### config.mk
export PLATFORM = asap7
export DESIGN_NAME = load_store_unit
export DESIGN_NICKNAME = d
export VERILOG_FILES = /design/src/rtl/load_store_unit.sv
export SDC_FILE = /design/constraint.sdc
export NUM_CORES = 1
export LEC_CHECK = 0
export BUFFER_PORTS_ARGS = -buffer_cell BUFx4_ASAP7_75t_R
export CAP_MARGIN = 20
export CORE_MARGIN = 1
export CORE_UTILIZATION = 50
export CORNER = TC
export CTS_CLUSTER_DIAMETER = 40
export DETAILED_ROUTE_END_ITERATION = 8
export PLACE_DENSITY = 0.81
export SETUP_SLACK_MARGIN = 2.0
export SKIP_CTS_REPAIR_TIMING = 1
export SYNTH_ARGS = -nofsm -noshare
export SYNTH_HDL_FRONTEND = slang
export SYNTH_SLANG_ARGS = --single-unit
### constraint.sdc
# times in ps, capacitances in fF
create_clock -name clk -period 1340 [get_ports clk]
set_clock_uncertainty 15 [all_clocks]
set_input_delay 67 -clock clk [delete_from_list [all_inputs] [get_ports clk]]
set_output_delay 67 -clock clk [all_outputs]
set_load 2 [all_outputs]
### src/rtl/load_store_unit.sv
// Load/store sequencer between execute and a byte-addressed data memory.
// Screens each request for faults, strobes memory once, returns one response.
module load_store_unit #(
  parameter int MEMSIZE = 64
) (
  input  logic        clk,
  input  logic        reset,
  input  logic        req_valid,
  output logic        req_ready,
  input  logic        req_load,
  input  logic        req_store,
  input  logic [2:0]  req_funct3,
  input  logic [31:0] req_base,
  input  logic [31:0] req_offset,
  input  logic [31:0] req_wdata,
  input  logic [4:0]  req_rd,
  output logic [31:0] mem_addr,
  output logic [31:0] mem_value,
  output logic [2:0]  mem_funct3,
  output logic        mem_read,
  output logic        mem_write,
  input  logic [31:0] mem_data,
  output logic        resp_valid,
  input  logic        resp_ready,
  output logic [4:0]  resp_rd,
  output logic        resp_we,
  output logic [31:0] resp_data,
  output logic        resp_fault
);

  typedef enum logic [1:0] {
    IDLE,
    ISSUE,
    WAIT,
    RESP
  } state_t;

  state_t      state;
  logic        is_load;
  logic [4:0]  rd_q;

  logic [31:0] ea;
  logic        ld_op;
  logic        st_op;
  logic        bad_op;
  logic        bad_f3;
  logic        misal;
  logic        oob;
  logic        fault;
  logic [2:0]  size;
  logic [32:0] last;

  always_comb begin
    ea     = req_base + req_offset;
    ld_op  = req_load & ~req_store;
    st_op  = req_store & ~req_load;
    bad_op = ~(ld_op | st_op);
    case (req_funct3[1:0])
      2'd0:    size = 3'd1;
      2'd1:    size = 3'd2;
      default: size = 3'd4;
    endcase
    bad_f3 = (ld_op && (req_funct3 == 3'd3 ||
                        req_funct3[2:1] == 2'b11)) ||
             (st_op && req_funct3 > 3'd2);
    misal  = (req_funct3[1:0] == 2'd1 && ea[0]) ||
             (req_funct3[1:0] == 2'd2 && ea[1:0] != 2'd0);
    // 33-bit sum so an address that wraps past 2^32 still reads as too high
    last   = {1'b0, ea} + {30'b0, size} - 33'd1;
    oob    = last > 33'(MEMSIZE - 1);
    fault  = bad_op | bad_f3 | misal | oob;
  end

  always_ff @(posedge clk) begin
    if (reset) begin
      state      <= IDLE;
      is_load    <= 1'b0;
      rd_q       <= 5'd0;
      req_ready  <= 1'b1;
      mem_addr   <= 32'd0;
      mem_value  <= 32'd0;
      mem_funct3 <= 3'd0;
      mem_read   <= 1'b0;
      mem_write  <= 1'b0;
      resp_valid <= 1'b0;
      resp_rd    <= 5'd0;
      resp_we    <= 1'b0;
      resp_data  <= 32'd0;
      resp_fault <= 1'b0;
    end else begin
      mem_read  <= 1'b0;
      mem_write <= 1'b0;
      unique case (state)
        IDLE: begin
          if (req_valid) begin
            req_ready <= 1'b0;
            rd_q      <= req_rd;
            is_load   <= ld_op;
            if (fault) begin
              state      <= RESP;
              resp_valid <= 1'b1;
              resp_fault <= 1'b1;
            end else begin
              state      <= ISSUE;
              mem_addr   <= ea;
              mem_funct3 <= req_funct3;
              mem_value  <= req_wdata;
              mem_read   <= ld_op;
              mem_write  <= st_op;
            end
          end
        end
        ISSUE: begin
          if (is_load) begin
            state <= WAIT;
          end else begin
            state      <= RESP;
            resp_valid <= 1'b1;
          end
        end
        WAIT: begin
          state      <= RESP;
          resp_valid <= 1'b1;
          resp_data  <= mem_data;
          resp_rd    <= rd_q;
          resp_we    <= rd_q != 5'd0;
        end
        RESP: begin
          if (resp_ready) begin
            state      <= IDLE;
            req_ready  <= 1'b1;
            resp_valid <= 1'b0;
            resp_rd    <= 5'd0;
            resp_we    <= 1'b0;
            resp_data  <= 32'd0;
            resp_fault <= 1'b0;
          end
        end
        default: state <= IDLE;
      endcase
    end
  end

endmodule
==> results.md, run 1 <==
Worst setup path:
- The start of the worst register-to-register path is state[1].
- The biggest fanout along the worst timing path is 108.
- The depth of the worst register-to-register path is 10.
- The most critical setup path has its startpoint at req_offset[0].
- The nature of the critical path startpoint is an input pin.
- The critical path endpoint category is a flip-flop.
- The endpoint identified for the worst register-to-register timing path is mem_value[2].
- The signal arrival time at the worst endpoint is 834 ps.
- The critical path in this run is classified as input pin to flip-flop.
- The reg2reg setup slack is 779 ps.
- The data required time at the worst endpoint is 1396 ps.

GRT:
- The total routing usage reported by global routing is 10.8%.
- For this run the aggregate overflow at the end of global routing stands at 0.
- The pin count of the biggest net entering global routing is 109.
- The wire length of the first global-routing pass is 5560 um.
- The via count of the first global-routing pass is 11400.

Routing:
- After detailed routing, the number of vias per cell comes to 7.82.
- The remaining routing DRC violations is 0.
- The detail-routed net length per standard cell is 2.16 um.
- The length of the first detailed-routing pass in iterations is 4.
- The vias after detailed routing is 12800.
- The final wirelength is 3550 um.
- In this run, the number of DRC markers left after iteration 0 of detailed routing was 404.
- In this run the remaining antenna-violating nets after routing total 0.

Min path:
- For hold timing, the worst endpoint is state[1].
- The number of stages on the worst hold path is 3.
- The critical hold path startpoint is resp_ready.
- The min-delay analysis places its worst path in the category input pin to flip-flop.

Power:
- The portion of total power attributed to combinational logic is 45.5%.
- The total net switching power is 154 uW.
- Of the total power, the share spent switching nets is 36.3%.
- The static leakage power is 168 nW.
- The peak supply drop is 1.01 mV.
- The power per standard cell area is 2280 mW/mm2.
- The internal power consumption is 271 uW.
- The sequential group share of total power is 25.9%.
- The power share of the clock group is 28.6%.

CTS:
- The clock passes through at most 2 buffers.
- The TritonCTS clock tree is done.
- The root cell of the clock tree is BUFx4_ASAP7_75t_R.
- The number of levels the H-tree was split into is 4.
- The number of CTS-inserted buffers is 17.
- Clock-pin slew was measured on the worst setup and hold paths at 15 ps.
- The source-to-sink clock delay at the later pin of the worst-skew pair is 82 ps.
- The number of sinks handled by clock tree synthesis is 118.

Timing:
- The share of the clock period used by the worst path is 58.0%.
- The final hold violation count came to 0.
- Derived from the worst setup path, the maximum achievable clock frequency is 1290 MHz.
- The setup violation total in the final timing report is 0.
- The accumulated negative setup slack is 0 ps.
- The worst pin sits at a relative slew slack of 20.4%.
- The measured slew at the worst slew-check pin is 255 ps.
- The max-slew violation count is 0.
- The time the worst path needs with I/O delays and setup is 778 ps.
- Setup repair after global routing left no endpoint under its margin.

Placement:
- The HPWL after detailed placement is 2820 um.
- In this run the tool buffered the top-level ports with 251 buffer cells.
- The instance area after placement is 179 um2.
- The final weighted congestion in routability-driven placement is 0.579.

Floorplan:
- For this configuration, the core starts out at a cell density of 51.0%.
- The floorplan die area is 383 um2.
- The floorplan step defined a core boundary enclosing 303 um2.
- The vertical die dimension is 19.6 um.
- Row generation in the floorplan step produced 64 rows.
- The die is 19.6 um wide.
- The number of ports placed on the die boundary is 252.

Synthesis:
- The average cell area after synthesis is 0.120 um2.
- In the synthesized netlist the async set-or-reset flop fraction comes to 0%.
- The sequential-to-total area share from yosys stat is 22.3%.
- The synthesized netlist occupies a cell area of 155 um2.
- The main flop type after synthesis is DFFHQNx1_ASAP7_75t_R.
- The cell count after synthesis is 1285.
- The distinct cell type count after synthesis is 43.
- The compound-cell area share of the yosys netlist is 24.9%.
- After Yosys synthesis, XOR and XNOR cells account for 10.9% of the synthesized area.
- After synthesis, the largest family of logic cells by area is simple AND/OR/NAND/NOR gates.
- The net count after synthesis is 1428.
- The synthesized netlist devotes 1.91% of its cell area to adder and majority cells.
- The flip-flop and latch count after synthesis is 118.
- For this run, the number of Yosys warnings is 1.
- Summing the areas of all and, or, nand and nor instances in the mapped netlist gives 32.9% of the synthesized area.

Finish:
- After the last flow step, the layout net total stands at 1644.
- From synthesis to final layout, the design area changed by 20.4%.
- The cell area after layout is 186 um2.
- The most common cell after layout, fill and taps aside is BUFx4_ASAP7_75t_R.
- Of the cells placed in the final design, the portion with a size suffix greater than 1 is 43.4%.
- The number of antenna diodes in the final layout is 0.
- Leaving out fill and tap cells, the most frequent cells in the layout are 252 x BUFx4_ASAP7_75t_R, 136 x INVx1_ASAP7_75t_R, 119 x AND3x1_ASAP7_75t_R.

Job:
- The max capacitance violation total is 0.

Outcome:
- The run finished with clean final reports.
[stage by stage]
step	hold slack, ps	instances	power [mW]	util [%]	worst slack (ps)
after global placement	43.9	1608	0.304	59.1	507
after floorplan	51.8	1285	0.273	-	618
after detailed placement	43.9	1608	0.306	59.1	504
after CTS	-4.00	1640	0.425	61.3	586
final	11.2	1642	0.425	61.4	562
after global routing	8.54	1642	0.437	61.4	551
[how the worst max path moves through the flow]
stage / to / slack (ps) / cells past startpoint
floorplan: mem_addr[4] / 618 / 18
global placement: mem_addr[4] / 507 / 18
detailed placement: mem_addr[4] / 504 / 18
CTS: mem_addr[4] / 586 / 18
global route: mem_addr[4] / 551 / 18
finish: mem_value[2] / 562 / 18
[cell families after synthesis]
| family | after synthesis |
|---|---|
| adder cells (fa/ha/maj) | 22 |
| AO/OA/AOI/OAI | 301 |
| buffers and inverters | 196 |
| flip-flops | 118 |
| AND/OR/NAND/NOR | 543 |
| XOR/XNOR | 105 |
[sequential cells by signal (all words and copies together), names as in the netlist, 2 cells and up]
signal,flops
resp_rd,5
resp_data,32
state,2
mem_addr,32
mem_funct3,3
rd_q,5
mem_value,32
[layout make-up]
| cell class | instances | area [um2] |
|---|---|---|
| Fill cell | 1560 | 117 |
| Clock inverter | 14 | 2.81 |
| Tap cell | 128 | 3.73 |
| Inverter | 137 | 6.02 |
| Clock buffer | 18 | 3.81 |
| Sequential cell | 118 | 34.4 |
| Multi-Input combinational cell | 971 | 109 |
| Timing Repair Buffer | 256 | 26.1 |
[synth_stat cells (20+ instances only)]
library cell / instances / area, um2
MAJx2_ASAP7_75t_R: 21 / 2.76
AO32x1_ASAP7_75t_R: 56 / 6.53
OA21x2_ASAP7_75t_R: 20 / 2.04
AND3x1_ASAP7_75t_R: 119 / 10.4
DFFHQNx1_ASAP7_75t_R: 118 / 34.4
AO221x1_ASAP7_75t_R: 25 / 3.65
AO21x1_ASAP7_75t_R: 72 / 6.30
OR2x2_ASAP7_75t_R: 64 / 5.60
NAND2x1_ASAP7_75t_R: 61 / 5.34
OR3x1_ASAP7_75t_R: 23 / 2.01
AOI211x1_ASAP7_75t_R: 20 / 3.50
BUFx2_ASAP7_75t_R: 40 / 2.92
AND4x1_ASAP7_75t_R: 41 / 4.18
AOI21x1_ASAP7_75t_R: 25 / 2.92
INVx1_ASAP7_75t_R: 137 / 5.99
AND2x2_ASAP7_75t_R: 114 / 9.97
XNOR2x2_ASAP7_75t_R: 60 / 9.62
XOR2x2_ASAP7_75t_R: 41 / 6.58
NOR2x1_ASAP7_75t_R: 53 / 4.64
[critical path: stages]
cell and delay [ps]:
BUFx4_ASAP7_75t_R 24, NAND2x1_ASAP7_75t_R 13, FAx1_ASAP7_75t_R 42, MAJx2_ASAP7_75t_R 36, MAJx2_ASAP7_75t_R 31, AO211x2_ASAP7_75t_R 38, AO221x1_ASAP7_75t_R 53, AO221x1_ASAP7_75t_R 75
AND3x1_ASAP7_75t_R 42, AOI22x1_ASAP7_75t_R 26, AND3x1_ASAP7_75t_R 24, OR5x1_ASAP7_75t_R 45, OR5x1_ASAP7_75t_R 44, OR5x1_ASAP7_75t_R 51, OR5x1_ASAP7_75t_R 52, BUFx6f_ASAP7_75t_R 41
AND3x1_ASAP7_75t_R 48, OR2x2_ASAP7_75t_R 24
[per-layer routing]
| layer | global-route usage (%) | vias to the layer above | routed length [um] |
|---|---|---|---|
| M1 | - | 5044 | - |
| M2 | 25.2 | 6799 | 1340 |
| M3 | 22.1 | 847 | 1720 |
| M4 | 2.34 | 143 | 358 |
| M5 | 2.89 | 2 | 133 |
| M6 | 0 | 0 | 0 |
| M7 | 0 | - | 0 |
[power by group through the flow]
stage	clock [mW]	combinational (mW)	sequential (mW)
6_report	0.121	0.194	0.110
5_1_grt	0.125	0.201	0.110
4_1_cts	0.122	0.192	0.110
3_5_place_dp	0	0.192	0.114
3_3_place_gp	0	0.190	0.114
2_1_floorplan	0	0.160	0.114
(Power assumes the default switching activity.)
==> run 2: changes to the inputs <==
- ABC_AREA: default -> 1
- PLACE_DENSITY: 0.81 -> 0.8
- clock period: 1340 -> 775 ps (I/O delays scaled with it)
==> results.md, run 2 <==
Outcome:
- The flow ran to the end, and the final reports show no timing, DRC or antenna violations.

Placement:
- Once placement finished, the instance area stood at 204 um2.
- The HPWL after detailed placement is 3160 um.
- The port buffer count is 251.
- The final weighted congestion in routability-driven placement is 0.563.

Timing:
- In the finished design, the share of the clock period the worst path needs comes to 81.7%.
- The accumulated negative setup slack is 0 ps.
- The upper clock frequency limit is 1580 MHz.
- The setup violation total in the final timing report is 0.
- Headroom to the max-slew limit came out at 30.4%.
- The max-slew violation count is 0.
- The final hold violation count is 0.
- At the pin with the least slew margin, the transition time is 223 ps.
- The time the worst path needs with I/O delays and setup is 633 ps.
- Setup repair after global routing left no endpoint under its margin.

Power:
- The peak supply drop is 1.71 mV.
- The design draws 883 uW.
- The analysis attributes to cell leakage a power of 190 nW.
- The power per standard cell area is 4040 mW/mm2.
- The total net switching power is 352 uW.
- Net switching is 39.8% of the power.
- The internal power consumption is 531 uW.
- The portion of total power attributed to combinational logic is 52.6%.
- The sequential group share of total power is 21.9%.
- Per report_power, the clock group accounts for 25.6% of the total.

Job:
- The max capacitance violation total is 0.

Worst setup path:
- For flop-to-flop paths, the worst setup slack is 323 ps.
- The type of the worst setup path is input pin to flip-flop.
- STA puts the critical path data required time at 824 ps.
- For the worst flop-to-flop path, the logic depth is 13.
- The nature of the critical path startpoint is an input pin.
- The worst setup path is captured at a flip-flop.
- The signal arrival time at the worst endpoint is 682 ps.
- The biggest fanout along the worst timing path is 57.

Synthesis:
- After synthesis, the mean cell area works out to 0.117 um2.
- For this run, asynchronously set or reset flops after synthesis account for 0%.
- The number of different library cells used by synthesis comes to 35.
- The area share of the leading cell type in the synthesized netlist is 19.4%.
- Sorting the synthesized cells by area gives the leading types as DFFHQNx1_ASAP7_75t_R 19%, XOR2x2_ASAP7_75t_R 9.9%, NOR2x1_ASAP7_75t_R 9.6%.
- Among all flip-flop cells after synthesis, the most frequent one is DFFHQNx1_ASAP7_75t_R.
- The mapped cell area is 177 um2.
- The flip-flop and latch count after synthesis is 118.
- The synthesized design spends more area on one cell type than any other, namely DFFHQNx1_ASAP7_75t_R.
- The net count after synthesis is 1663.
- Counting instances in the post-synthesis netlist gives the leading cell types as 245 x INVx1_ASAP7_75t_R, 195 x NOR2x1_ASAP7_75t_R, 173 x NAND2x1_ASAP7_75t_R.
- The sequential-to-total area share from yosys stat is 19.4%.
- The cell count after synthesis is 1520.
- The most frequently used cell type in the post-synthesis netlist is INVx1_ASAP7_75t_R.
- The total of warnings raised by yosys is 1.

Finish:
- In the final layout, the registers with the most flip-flops are mem_addr (32), mem_value (32), resp_data (32).
- At the end of the flow, the number of nets in the layout was 2028.
- The cell area after layout is 219 um2.
- In the layout the commonest cells are 252 x BUFx4_ASAP7_75t_R, 244 x INVx1_ASAP7_75t_R, 195 x NOR2x1_ASAP7_75t_R.
- Of the cells placed in the final design, the portion with a size suffix greater than 1 is 39.7%.
- The library cell used most frequently in the layout, excluding fill and tap cells, is BUFx4_ASAP7_75t_R.
- The fill cell instance count of the final layout is 1645.
- The area added between synthesis and finish is 23.4%.
- The number of antenna cells inserted is 0.

Floorplan:
- After floorplanning, the core was sized to cover 350 um2.
- The floorplan die area is 434 um2.
- From left edge to right edge, the die measures 20.8 um.
- The initial cell density of the core is 50.6%.
- The number of ports placed on the die boundary is 252.
- The floorplan step set the die height to 20.8 um.
- The cell row count is 69.

CTS:
- The clock slew at the register clock pins of the worst setup and hold paths is 17 ps.
- Clock latency on the worst-skew pair, taken at its later pin, is 83 ps.
- The root cell of the clock tree is BUFx4_ASAP7_75t_R.
- Clock tree synthesis found a total of 118 sinks.
- The TritonCTS clock tree is done.
- In this run, CTS created clock tree buffers numbering 17.
- The H-tree was split into 4 levels.
- No sink is reached through more buffers than the 2 on the longest clock path.

Min path:
- The worst hold path was traced through 4 stages.
- The worst hold-check path type is input pin to flip-flop.

Routing:
- The final antenna-violating net count is 0.
- After detailed routing, the average wire length per cell comes to 1.90 um.
- The final wirelength is 3870 um.
- The first detailed-routing pass took 4 iterations.
- After the first detailed-routing iteration, the DRC count stood at 134.
- Using the TritonRoute via totals, the vias-per-cell ratio works out to 6.62.
- The detailed router placed 13500 vias in this run.
- The remaining routing DRC violations is 0.

GRT:
- Entering global routing, the biggest net connects 69 pins.
- For this run the aggregate overflow at the end of global routing stands at 0.
- The via count of the first global-routing pass came to 12200.
- The first global-routing pass estimated 5840 um of wire.
- The total routing usage reported by global routing is 10.2%.
[run 2: power by group through the flow]
stage               registers [mW]  logic, mW  clock network (mW)
global route                 0.193      0.486               0.233
global placement             0.198      0.450                   0
detailed placement           0.199      0.453                   0
floorplan                    0.198      0.387                   0
CTS                          0.193      0.454               0.227
finish                       0.193      0.464               0.226
[run 2: stage by stage]
step                utilization (%)  hold slack (ps)  setup slack [ps]  cells
finish                         62.5             4.82               142   2036
global route                   62.5            0.652               122   2036
CTS                            59.9            -35.1               160   1913
detailed placement             58.2             40.1              76.3   1881
global placement               58.2             38.2              81.8   1881
floorplan                         -             30.8               161   1520
[run 2: layer usage]
layer	up-vias	wire length, um	GRT usage (%)
M1	5495	-	-
M2	7193	1440	23.0
M3	664	1960	21.3
M4	117	356	2.81
M5	0	115	2.26
M6	0	0	0
M7	-	0	0
[run 2: path summary, 6_finish.rpt]
| kind | end | start |
|---|---|---|
| worst max-delay path | mem_addr[2] | req_base[0] |
| worst min-delay path | mem_addr[0] | req_offset[0] |
| worst max register to register | mem_addr[2] | state[1] |
| worst min register to register | resp_fault | resp_fault |
[run 2: worst max-delay path: stages]
cell and delay [ps]:
BUFx4_ASAP7_75t_R 25, NAND2x2_ASAP7_75t_R 17, FAx1_ASAP7_75t_R 24, INVx1_ASAP7_75t_R 36
NOR2x1_ASAP7_75t_R 23, OAI21x1_ASAP7_75t_R 29, NOR3x1_ASAP7_75t_R 25, OAI21x1_ASAP7_75t_R 25
NAND3x1_ASAP7_75t_R 15, NAND2x1_ASAP7_75t_R 37, OAI21x1_ASAP7_75t_R 21, NAND2x1_ASAP7_75t_R 28
NAND2x1_ASAP7_75t_R 21, NOR2x1_ASAP7_75t_R 20, NAND2x1_ASAP7_75t_R 19, OAI21x1_ASAP7_75t_R 25
OAI21x1_ASAP7_75t_R 14, NAND2x1_ASAP7_75t_R 21, NOR2x1_ASAP7_75t_R 17, NAND2x1_ASAP7_75t_R 18
NOR2x2_ASAP7_75t_R 21, NAND3x2_ASAP7_75t_R 32, BUFx10_ASAP7_75t_R 46, NOR2x1_ASAP7_75t_R 33
NOR2x2_ASAP7_75t_R 14
[run 2: layout make-up]
class | instances | area (um2) | area share (%)
clock buffers | 22 | 4.96 | 2.27
clock inverters | 10 | 1.14 | 0.520
well taps | 138 | 4.02 | 1.84
inverters | 255 | 11.3 | 5.19
repair buffers | 380 | 35.5 | 16.2
multi-input cells | 1113 | 127 | 58.2
flip-flops and latches | 118 | 34.4 | 15.7
[run 2: cells by family after synthesis]
| family | share of synthesized area, % |
|---|---|
| buffers and inverters | 8.73 |
| adder cells (fa/ha/maj) | 0.115 |
| AND/OR/NAND/NOR | 35.4 |
| AO/OA/AOI/OAI | 23.4 |
| flip-flops | 19.4 |
| XOR/XNOR | 13.0 |
==> run 3: changes to the inputs <==
- ABC_AREA: 1 -> 0
- PLACE_DENSITY: 0.8 -> 0.84
- clock period: 775 -> 580 ps (I/O delays scaled with it)
==> results.md, run 3 (synthesis gave the netlist of run 1 again) <==
Outcome:
- The run finished, with violations left.
- The checks that failed: hold timing, setup timing.

Worst setup path:
- The biggest fanout along the worst timing path is 9.
- The nature of the critical path startpoint is an input pin.
- The most common cell type on the critical path is OR5x1_ASAP7_75t_R.
- The type of the worst setup path is input pin to flip-flop.
- The depth of the worst register-to-register path is 12.
- For this run, the slowest stage of the critical path takes 50 ps.
- At the worst endpoint, the arrival time is 701 ps.
- Walking the worst path, the cells encountered are BUFx12f -> NAND2x2 -> FAx1 -> MAJx2 -> MAJx2 -> AO32x2 -> AO221x2 -> BUFx3 -> NAND2x2 -> AND4x1 -> AO21x2 -> XNOR2x2 -> OR5x1 -> OR5x1 -> OR5x1 -> OR5x1 -> BUFx6f -> BUFx12f -> BUFx12f -> AND3x1 -> OR2x2.
- In this run the critical register-to-register path is launched from state[1].
- The cell at the slowest stage of the critical path is OR5x1_ASAP7_75t_R.
- The kind of cell adding the most delay to the critical path is simple AND/OR/NAND/NOR gates.
- In this run the critical register-to-register path is captured at mem_value[14].
- The worst setup path is captured at a flip-flop.
- The number of buffers and inverters on the critical path is 5.
- STA puts the critical path data required time at 642 ps.
- In this run the register-to-register setup slack is 82 ps.

Placement:
- The count of placed standard cells including taps is 1919.
- In this run the cell area measured after placement is 208 um2.
- The HPWL after detailed placement is 3200 um.
- Routability-driven placement finished with a final weighted congestion of 0.582.
- At the placement stage, the worst setup path has a slack of -142 ps.
- In this run the tool buffered the top-level ports with 251 buffer cells.

CTS:
- The TritonCTS clock tree is done.
- The root cell of the clock tree is BUFx4_ASAP7_75t_R.
- The number of levels the H-tree was split into is 4.
- The number of sinks handled by clock tree synthesis is 118.
- In this run, CTS created clock tree buffers numbering 17.
- The clock reaches the later pin of the worst-skew pair after 85 ps.
- The clock slew at the register clock pins of the worst setup and hold paths is 19 ps.
- In this run the deepest clock path goes through 2 buffers.

Floorplan:
- The die covers 383 um2.
- The initial cell density of the core is 51.0%.
- The die is 19.6 um tall.
- The number of ports placed on the die boundary is 252.
- The cell row count is 64.
- The core area is 303 um2.
- The die outline width is 19.6 um.

Power:
- The portion of total power attributed to combinational logic is 51.5%.
- Cell internal power was estimated by the tool at 757 uW.
- In this run, the clock network consumes 26.8% of the power.
- Dividing total power by cell area gives a power density of 5080 mW/mm2.
- VDD sags by at most 2.69 mV.
- Net switching is 35.5% of the power.
- The sequential group share of total power is 21.7%.
- Total power for the finished layout comes to 1.17 mW.
- The analysis attributes to net switching a power of 418 uW.
- The analysis attributes to cell leakage a power of 234 nW.

Routing:
- The length of the first detailed-routing pass in iterations is 4.
- The detailed router's first-iteration violation count is 378.
- Wires add up to 5060 um.
- The remaining routing DRC violations is 0.
- The vias after detailed routing is 15800.
- After detailed routing, the number of vias per cell comes to 7.49.
- Dividing the detail-routed wire length by the instance count gives 2.40 um.
- Once detail routing completed, the nets flagged for antenna violations numbered 0.

Finish:
- In the final layout, flip-flops and latches occupy 34.4 um2.
- The multi-input logic area is 110 um2.
- The fill cell instance count of the final layout is 1154.
- The share of post-route cells with drive strength above 1 is 57.7%.
- Relative to the synthesized area, the layout overhead comes to 49.5%.
- Cells fill 76.2% of the core in the end.
- The largest registers in the layout are mem_addr (32), mem_value (32), resp_data (32).
- In the layout the commonest cells are 297 x BUFx3_ASAP7_75t_R, 248 x BUFx4_ASAP7_75t_R, 143 x BUFx2_ASAP7_75t_R.
- The non-filler instance count after layout is 2113.
- At the end of the flow, the number of nets in the layout was 2115.
- After routing the design area is 231 um2.
- The library cell used most frequently in the layout, excluding fill and tap cells, is BUFx3_ASAP7_75t_R.
- The number of antenna diodes in the final layout is 0.

Timing:
- Setup violations remaining at the end of the flow were counted as 68.
- The final hold violation count is 1.
- For the pin with the worst max-slew slack, the measured transition is 257 ps.
- The tightest slew margin relative to the limit is 19.8%.
- The share of the clock period used by the worst path is 110%.
- Hold timing on the final database bottoms out at a slack of -0.446 ps.
- The setup slack after layout is -59.4 ps.
- Timing would allow up to 1560 MHz.
- The routed design could run at a clock period as short as 639 ps.
- The max-slew violation count was 0.
- After routing, the total negative slack on setup checks comes to -3694 ps.
- Setup repair after global routing could not meet its margin everywhere.

Min path:
- The worst hold path begins at req_wdata[2].
- The number of stages on the worst hold path is 5.
- The worst hold-check path type is input pin to flip-flop.
- For hold timing, the worst endpoint is mem_value[2].

GRT:
- For this run the aggregate overflow at the end of global routing stands at 0.
- The first global-routing pass estimated 6210 um of wire.
- Entering global routing, the biggest net connects 79 pins.
- The via count of the first global-routing pass is 13100.
- The total routing usage reported by global routing is 12.1%.

Job:
- The tool flagged a number of max-cap violations equal to 0.
## run 3: power by group through the flow
| stage | registers, mW | logic [mW] | clock network [mW] |
|---|---|---|---|
| 2_1_floorplan | 0.262 | 0.369 | 0 |
| 3_3_place_gp | 0.262 | 0.557 | 0 |
| 3_5_place_dp | 0.263 | 0.564 | 0 |
| 4_1_cts | 0.255 | 0.566 | 0.305 |
| 5_1_grt | 0.255 | 0.622 | 0.320 |
| 6_report | 0.255 | 0.605 | 0.315 |
## run 3: metal layers
| layer | routed length (um) | vias up | global-route usage [%] |
|---|---|---|---|
| M7 | 5 | - | 0 |
| M6 | 7 | 2 | 0 |
| M5 | 220 | 6 | 2.56 |
| M4 | 541 | 226 | 2.49 |
| M3 | 2780 | 1320 | 27.3 |
| M2 | 1510 | 8296 | 25.8 |
| M1 | - | 5986 | - |
## run 3: worst max path at each step
stage / from / end / slack [ps] / cells past startpoint
floorplan: req_base[0] / mem_addr[4] / -83 / 18
global placement: req_base[0] / mem_value[1] / -131 / 19
detailed placement: req_base[0] / mem_value[8] / -142 / 19
CTS: req_base[0] / mem_addr[31] / -62 / 19
global route: req_offset[0] / mem_value[14] / -66 / 21
finish: req_offset[0] / mem_value[14] / -59 / 21
## run 3: final cells by class
class / instances / share of cell area (%)
inverters: 137 / 2.63
repair buffers: 727 / 30.0
well taps: 128 / 1.62
clock buffers: 19 / 1.84
clock inverters: 13 / 1.43
multi-input cells: 971 / 47.6
flip-flops and latches: 118 / 14.9
## run 3: tightest hold or removal path: stages
cell and delay (ps):
BUFx2_ASAP7_75t_R 15, BUFx4_ASAP7_75t_R 25, NAND2x1_ASAP7_75t_R 15, NOR2x2_ASAP7_75t_R 10, OR2x2_ASAP7_75t_R 23
